**src/rtl/clk_period_meter.sv**
```systemverilog
// Measures the rising-to-rising period of a slow asynchronous clock in clk_50mhz cycles.
// Optional min/max period tracking is enabled by defining CLK_METER_MINMAX_EN.
module clk_period_meter #(
    parameter int CNT_W   = 32,
    parameter int TIMEOUT = 1000000
) (
    input  logic             clk_50mhz,
    input  logic             rst_50mhz,
    input  logic             clk_in,
    output logic [CNT_W-1:0] period,
    output logic             period_valid,
    output logic             stalled,
    output logic [15:0]      edge_cnt
`ifdef CLK_METER_MINMAX_EN
    ,
    output logic [CNT_W-1:0] period_min,
    output logic [CNT_W-1:0] period_max
`endif
);

    typedef enum logic [1:0] {
        IDLE    = 2'd0,
        MEASURE = 2'd1,
        STALL   = 2'd2
    } state_t;

    localparam logic [63:0] TO_LAST = 64'(TIMEOUT) - 64'd1;

    state_t           state;
    logic [CNT_W-1:0] counter;
    logic             sync_p0;
    logic             sync_p1;
    logic             sync_p2;
    logic             rise_p3;
    logic [63:0]      cnt_ext;
    logic [CNT_W-1:0] cnt_next;

    function automatic logic [CNT_W-1:0] sat_inc(input logic [CNT_W-1:0] v);
        return (&v) ? v : v + 1'b1;
    endfunction

    assign cnt_ext  = 64'(counter);
    assign cnt_next = sat_inc(counter);

    always_ff @(posedge clk_50mhz) begin
        if (rst_50mhz) begin
            state        <= IDLE;
            counter      <= '0;
            period       <= '0;
            period_valid <= 1'b0;
            stalled      <= 1'b0;
            edge_cnt     <= '0;
            sync_p0      <= 1'b0;
            sync_p1      <= 1'b0;
            sync_p2      <= 1'b0;
            rise_p3      <= 1'b0;
`ifdef CLK_METER_MINMAX_EN
            period_min   <= '1;
            period_max   <= '0;
`endif
        end else begin
            // synchronizer, edge-history flop, then registered rising-edge strobe
            sync_p0      <= clk_in;
            sync_p1      <= sync_p0;
            sync_p2      <= sync_p1;
            rise_p3      <= sync_p1 & ~sync_p2;
            period_valid <= 1'b0;

            if (rise_p3) begin
                edge_cnt <= edge_cnt + 16'd1;
            end

            case (state)
                IDLE: begin
                    counter <= '0;
                    if (rise_p3) begin
                        state <= MEASURE;
                    end
                end
                MEASURE: begin
                    // a rise coinciding with the timeout still completes the measurement
                    if (rise_p3) begin
                        period       <= cnt_next;
                        period_valid <= 1'b1;
                        counter      <= '0;
`ifdef CLK_METER_MINMAX_EN
                        if (cnt_next < period_min) period_min <= cnt_next;
                        if (cnt_next > period_max) period_max <= cnt_next;
`endif
                    end else if (cnt_ext == TO_LAST) begin
                        state   <= STALL;
                        stalled <= 1'b1;
                    end else begin
                        counter <= cnt_next;
                    end
                end
                STALL: begin
                    // first edge after a stall only re-arms the measurement
                    if (rise_p3) begin
                        state   <= MEASURE;
                        counter <= '0;
                        stalled <= 1'b0;
                    end
                end
                default: begin
                    state   <= IDLE;
                    counter <= '0;
                end
            endcase
        end
    end

endmodule
```
**config.mk**
```make
export PLATFORM = asap7
export DESIGN_NAME = clk_period_meter
export DESIGN_NICKNAME = d
export VERILOG_FILES = /design/src/rtl/clk_period_meter.sv
export SDC_FILE = /design/constraint.sdc
export NUM_CORES = 1
export LEC_CHECK = 0
export ABC_CLOCK_PERIOD_IN_PS = 270
export BUFFER_PORTS_ARGS = -buffer_cell BUFx2_ASAP7_75t_R
export CORE_AREA = 1 1 12.2 12.4
export CORNER = BC
export CTS_CLUSTER_DIAMETER = 40
export DETAILED_ROUTE_END_ITERATION = 12
export DIE_AREA = 0 0 13.2 13.4
export GPL_ROUTABILITY_DRIVEN = 0
export HOLD_SLACK_MARGIN = 15.0
export PLACE_DENSITY = 0.84
export SLEW_MARGIN = 20
export SYNTH_ARGS = -nofsm -noshare
export SYNTH_HDL_FRONTEND = slang
export SYNTH_SLANG_ARGS = --single-unit
```
**constraint.sdc**
```tcl
# times in ps, capacitances in fF
create_clock -name clk_50mhz -period 270 [get_ports clk_50mhz]
set_input_delay 13.5 -clock clk_50mhz [delete_from_list [all_inputs] [get_ports clk_50mhz]]
set_output_delay 13.5 -clock clk_50mhz [all_outputs]
set_load 2 [all_outputs]
```
==> results of run 1 <==
==> sequential cells by signal, summed over array words and instances, names as in the netlist, 2 cells and up <==
signal    flops
counter      32
edge_cnt     16
period       32
state         2
==> how the worst max path moves through the flow <==
stage / from / to / depth (start not counted)
final: counter[18] / period[20] / 7
after global routing: counter[18] / period[20] / 7
after CTS: counter[18] / period[20] / 7
after detailed placement: counter[18] / counter[23] / 8
after global placement: counter[18] / counter[23] / 8
after floorplan: counter[17] / counter[19] / 10
==> routing by layer <==
layer / wire length (um) / up-vias / track usage / part of all wire
M4: 119 / 54 / 0.0265 / 0.099
M6: 0 / 0 / 0 / 0
M7: 0 / - / 0 / 0
M3: 601 / 288 / 0.174 / 0.50
M2: 430 / 2431 / 0.179 / 0.36
M5: 48 / 0 / 0.0314 / 0.040
M1: - / 1841 / - / -
==> kinds of logic (layout without fill, tap and decap cells) <==
kind of cell / Yosys count / in the layout
and+or+nand+nor: 135 / 135
AOI/OAI and AO/OA: 138 / 138
xor gates and xnor gates: 22 / 22
DFF: 88 / 88
buffers and inverters: 117 / 190
==> tightest hold or removal path, cell delays in order <==
cell    delay, ps
BUFx2          10
BUFx2          12
BUFx2          12
BUFx2          12
AND2x2         12
BUFx2          12
==> layout make-up <==
type	count	area share
clock buffer	10	0.0183
tap	82	0.0323
clock inverter	6	0.0214
timing repair buffer	89	0.0948
sequential	88	0.346
multi-input combinational	295	0.436
inverter	85	0.0507
==> per-stage QoR <==
step / std cells / total power [mW] / utilization / setup slack [ps] / cell area (um^2)
after detailed placement: 631 / 0.532 / 0.573 / 11.5 / 70.6
after floorplan: 500 / 0.529 / - / 1.64 / 64.7
final: 655 / 0.880 / 0.602 / 5.80 / 74.1
after global routing: 655 / 0.899 / 0.602 / 2.70 / 74.1
after CTS: 655 / 0.881 / 0.602 / 9.83 / 74.1
after global placement: 631 / 0.531 / 0.573 / 15.2 / 70.6
==> synth_stat cells <==
library cell	number	area (um^2)
AO22x1	6	0.787
OR4x1	15	1.53
OAI22x1	12	1.75
AOI221x1	7	1.43
AOI211x1	2	0.350
AO32x1	1	0.117
NAND2x1	16	1.40
BUFx3	1	0.0875
OAI21x1	14	1.63
BUFx12f	1	0.262
AND2x2	14	1.22
INVx4	1	0.0875
DFFHQNx1	88	25.7
XNOR2x2	21	3.37
OR2x2	13	1.14
OA21x2	15	1.53
NOR3x1	2	0.321
XOR2x2	1	0.160
NOR2x1	9	0.787
AO21x1	38	3.32
AO221x1	3	0.437
AO22x2	12	1.75
AOI21x1	13	1.52
OR5x1	6	0.700
INVx1	84	3.67
BUFx6f	5	0.729
BUFx2	25	1.82
AND3x1	17	1.49
AND4x1	3	0.306
AND2x4	1	0.146
OR3x1	39	3.41
OA211x2	15	1.75
==> repair_timing <==
| item | in CTS | in global routing |
|---|---|---|
| hold buffers | 8 | 0 |
| resized for setup | 0 | 0 |
| hold endpoints to repair | 22 | 0 |
| setup buffers | 0 | 0 |
==> power groups by stage <==
| stage | combinational (mW) | clock, mW | sequential, mW |
|---|---|---|---|
| 5_1_grt | 0.0235 | 0.383 | 0.492 |
| 4_1_cts | 0.0225 | 0.367 | 0.492 |
| 2_1_floorplan | 0.0173 | 0 | 0.512 |
| 3_3_place_gp | 0.0196 | 0 | 0.512 |
| 3_5_place_dp | 0.0198 | 0 | 0.512 |
| 6_report | 0.0225 | 0.366 | 0.492 |
==> impl_metrics.tcl, run 1 <==
set metrics [dict create \
    fmax_mhz 3790 \
    avgSynthCellArea_um2 0.129 \
    clk_latency_ps 50 \
    worst-path-buf-inv 1 \
    dp_hpwl_um 905 \
    drv_cap 0 \
    synth_comb_area_leader "compound AO/OA/AOI/OAI gates" \
    setup_tns_ps 0 \
    core.rowCount 41 \
    fill_cells 612 \
    slowest_delay_ps 49 \
    cts_max_level 3 \
    remaining_drc_errors 0 \
    tightestPinTransition_ps 110 \
    clkPwrFrac 0.416 \
    synth_cells 500 \
    synth_cell_types 32 \
    ys_warn_count 1 \
    ant_nets 0 \
    worstSetupPathType "reg2reg" \
    timing.hold.worst_path_depth 6 \
    dieArea_um2 177 \
    slew_headroom 0.658 \
    syn2layout_area_growth_pct 14.6 \
    finClkSkew_ps 4.51 \
    viasPerCell 7.04 \
    drtPass1Iterations 4 \
    synth_compound_gate_area_share 0.253 \
    clk_root_buffer_cell "BUFx4" \
    regArea_um2 25.7 \
    cts_tree "built" \
    p_switching_uw 225 \
    syn_area_um2 64.7 \
    drive_gt1_frac 0.346 \
    syn_nets 503 \
    crit_path_frequent_cell "OR4x1" \
    io_pins 53 \
    numCtsBuffers 9 \
    die_h_um 13.4 \
    peakVddDrop_mv 8.47 \
    p_leak_nw 50.4 \
    finalNetCount 571 \
    multiInputGateArea_um2 32.4 \
    end_kind "flip-flop" \
    finalHoldWorstSlack_ps 21.6 \
    hold_path_class "in2reg" \
    synth.yosys.seq_area_share 0.397 \
    path_max_fanout 9 \
    numClockSinks 88 \
    first_global_vias 4347 \
    p_int_uw 655 \
    powerDensity_nw_per_um2 11900 \
    grt.overflow.total 0 \
    setup_viol 0 \
    track_usage 0.0843 \
    r2r_setup_slack_ps 6 \
    crit_family "simple AND/OR/NAND/NOR gates" \
    routed_wl_um 1200 \
    hold_viol 0 \
    synthAdderAreaFrac 0 \
    wl_per_cell_um 1.83 \
    layout_common_cells "88 x DFFHQNx1, 84 x INVx1, 60 x BUFx2" \
    drt_iter0_markers 81 \
    min_to "sync_p0" \
    worst_path_max_delay_cell "DFFHQNx1" \
    ctsLongestPathBuffers 2 \
    reg2reg_depth 7 \
    ys_ff_latch 88 \
    path_cells "OR4x1, OR4x1, OR3x1, OR5x1, BUFx3, AND2x4, AOI221x1" \
    r2r_start "counter[18]" \
    r2r-end "period[20]" \
    io_buffer_count 52 \
    rsz0062_at_grt "no" \
    yosys.area_share.simple 0.193 \
    clk_pin_slew_ps 23 \
    switching_share 0.256 \
    worst_ep_arrival_time_ps 301 \
    via_count 4614 \
    grt_max_degree 26 \
    grt_pass1_wl_um 1960 \
    slew_violations 0 \
    synth-xor-area-share 0.0546 \
    post-route-period-util 0.979 \
    start_util 0.525 \
    n_antenna_cell 0 \
    status "complete, no violations" \
    post-route-min-period_ps 264 \
    core_area_um2 123 \
    die_x_um 13.2 \
    cp.required_ps 307 \
    min-delay-start "clk_in" \
    mostFrequentLayoutCell "DFFHQNx1" \
    seqPwrFrac 0.559 \
    combPwrFrac 0.026 \
    cp-start-kind "flip-flop" \
]
Note: power is estimated with default switching activity, not from simulation.
==> run 2, diff against run 1 <==
--- a/config.mk
+++ b/config.mk
@@ -7,14 +7,14 @@
 export LEC_CHECK = 0
 export ABC_CLOCK_PERIOD_IN_PS = 270
 export BUFFER_PORTS_ARGS = -buffer_cell BUFx2_ASAP7_75t_R
-export CORE_AREA = 1 1 12.2 12.4
+export CORE_AREA = 1 1 13.9 10.9
 export CORNER = BC
 export CTS_CLUSTER_DIAMETER = 40
 export DETAILED_ROUTE_END_ITERATION = 12
-export DIE_AREA = 0 0 13.2 13.4
+export DIE_AREA = 0 0 14.9 11.9
 export GPL_ROUTABILITY_DRIVEN = 0
 export HOLD_SLACK_MARGIN = 15.0
-export PLACE_DENSITY = 0.84
+export PLACE_DENSITY = 0.85
 export SLEW_MARGIN = 20
 export SYNTH_ARGS = -nofsm -noshare
 export SYNTH_HDL_FRONTEND = slang
==> run 2 against run 1 <==
Against the previous run: die area rose by 0.24%; worst setup slack better by 2.1 ps; sequential power is essentially flat; clock skew down 1.1 ps; critical path depth is the same; global-route usage up 0.18 points; fmax grew 0.81%; critical path type unchanged; critical endpoint unchanged; largest cell class unchanged; highest routed layer unchanged.
==> impl_metrics.tcl, run 2 (synthesis results as in run 1) <==
set metrics [dict create \
    worstSetupPathType "reg2reg" \
    fill_cells 593 \
    remaining_drc_errors 0 \
    drt-m2-wl_um 494 \
    ctsHoldBuffers 7 \
    slew_violations 0 \
    drt_iter0_markers 110 \
    cp.required_ps 306 \
    final_util 0.579 \
    core.rowCount 36 \
    io_buffer_count 52 \
    drive_gt1_frac 0.346 \
    wl_per_cell_um 1.87 \
    setup_viol 0 \
    track_usage 0.0861 \
    ctsLongestPathBuffers 2 \
    numClockSinks 88 \
    start_util 0.518 \
    die_x_um 14.9 \
    finalHoldWorstSlack_ps 23.3 \
    dieArea_um2 177 \
    io_pins 53 \
    reg.largest.list "counter x32, period x32, edge_cnt x16" \
    worst_path_max_delay_cell "OR5x1" \
    final_cells 645 \
    routed_wl_um 1210 \
    grt_pass1_wl_um 1990 \
    end_kind "flip-flop" \
    post-route-period-util 0.971 \
    rsz0062_at_grt "no" \
    cp-start-kind "flip-flop" \
    crit_cells 7 \
    reg2reg_depth 7 \
    slowest_delay_ps 52 \
    die_h_um 11.9 \
    finClkSkew_ps 3.38 \
    worst_ep_arrival_time_ps 298 \
    clk_pin_slew_ps 20 \
    dr_wl_m4_um 137 \
    finalNetCount 571 \
    power_uw 787 \
    setup_tns_ps 0 \
    post-route-min-period_ps 262 \
    slew_headroom 0.500 \
    core_area_um2 125 \
    drtPass1Iterations 6 \
    hold_viol 0 \
    powerDensity_nw_per_um2 10900 \
    crit_path_frequent_cell "OR4x1" \
    post-place-cells 622 \
    layout_common_cells "88 x DFFHQNx1, 84 x INVx1, 61 x BUFx2" \
    status "complete, no violations" \
    via_count 4565 \
    ant_nets 0 \
    drv_cap 0 \
    cts_resized 0 \
    clk_latency_ps 48 \
    fmax_mhz 3820 \
    viasPerCell 7.08 \
    n_antenna_cell 0 \
    crit_family "simple AND/OR/NAND/NOR gates" \
    first_global_vias 4210 \
    cts_tree "built" \
    regArea_um2 25.7 \
    path_cells "OR4x1, OR4x1, OR3x1, OR5x1, BUFx3, AND2x4, AOI221x1" \
    wl_m3_um 548 \
    mostFrequentLayoutCell "DFFHQNx1" \
    syn2layout_area_growth_pct 11.8 \
    clk_root_buffer_cell "BUFx4" \
    peakVddDrop_mv 3.40 \
    cts_max_level 3 \
    multiInputGateArea_um2 32.4 \
    grt_max_degree 36 \
    timing.hold.worst_path_depth 4 \
    tightestPinTransition_ps 160 \
    cts_setup_buffers 0 \
    path_max_fanout 7 \
    grt.overflow.total 0 \
    worst-path-buf-inv 1 \
    numCtsBuffers 9 \
    hold_path_class "in2reg" \
    p_leak_nw 49.9 \
    dp_hpwl_um 898 \
]
-- run 2: cell types whose count changed in the layout (fill, tap and decap cells not counted), sizes merged --
cell,change
CKINVDC,-4
BUF,+1
INV,+3
-- run 2: layer usage --
| layer | up-vias | part of all wire | global-route usage |
|---|---|---|---|
| M7 | - | 0 | 0 |
| M1 | 1841 | - | - |
| M3 | 270 | 0.45 | 0.162 |
| M2 | 2424 | 0.41 | 0.209 |
| M5 | 0 | 0.022 | 0.0203 |
| M4 | 30 | 0.11 | 0.0290 |
| M6 | 0 | 0 | 0 |
-- run 2: power by group --
part | switching [mW] | leakage (nW) | internal [mW]
sequential | 0.00154 | 14.5 | 0.490
combinational | 0.0127 | 34.4 | 0.00849
clock | 0.174 | 1.05 | 0.100
-- run 2: area by class of cell --
class | count | share of cell area
multi-input combinational | 295 | 0.447
clock inverter | 5 | 0.00544
inverter | 85 | 0.0520
tap | 72 | 0.0290
sequential | 88 | 0.355
clock buffer | 11 | 0.0147
timing repair buffer | 89 | 0.0966
-- run 2: path summary, 6_finish.rpt --
check	startpoint	to	slack, ps
max	counter[19]	period[20]	8
min	rst_50mhz	period[17]	23
max reg2reg	counter[19]	period[20]	8
min reg2reg	sync_p1	sync_p2	33
-- run 2: metrics by stage --
stage	worst slack [ps]	area (um^2)
2_1_floorplan	1.64	64.7
3_3_place_gp	14.3	70.3
3_5_place_dp	12.5	70.3
4_1_cts	8.39	72.3
5_1_grt	3.22	72.3
6_report	7.92	72.3
-- run 2: worst register-to-register path, stage delays in order (launching register included) --
cell,delay (ps)
DFFHQNx1,44
OR4x1,36
OR4x1,34
OR3x1,27
OR5x1,52
BUFx3,24
AND2x4,19
AOI221x1,14
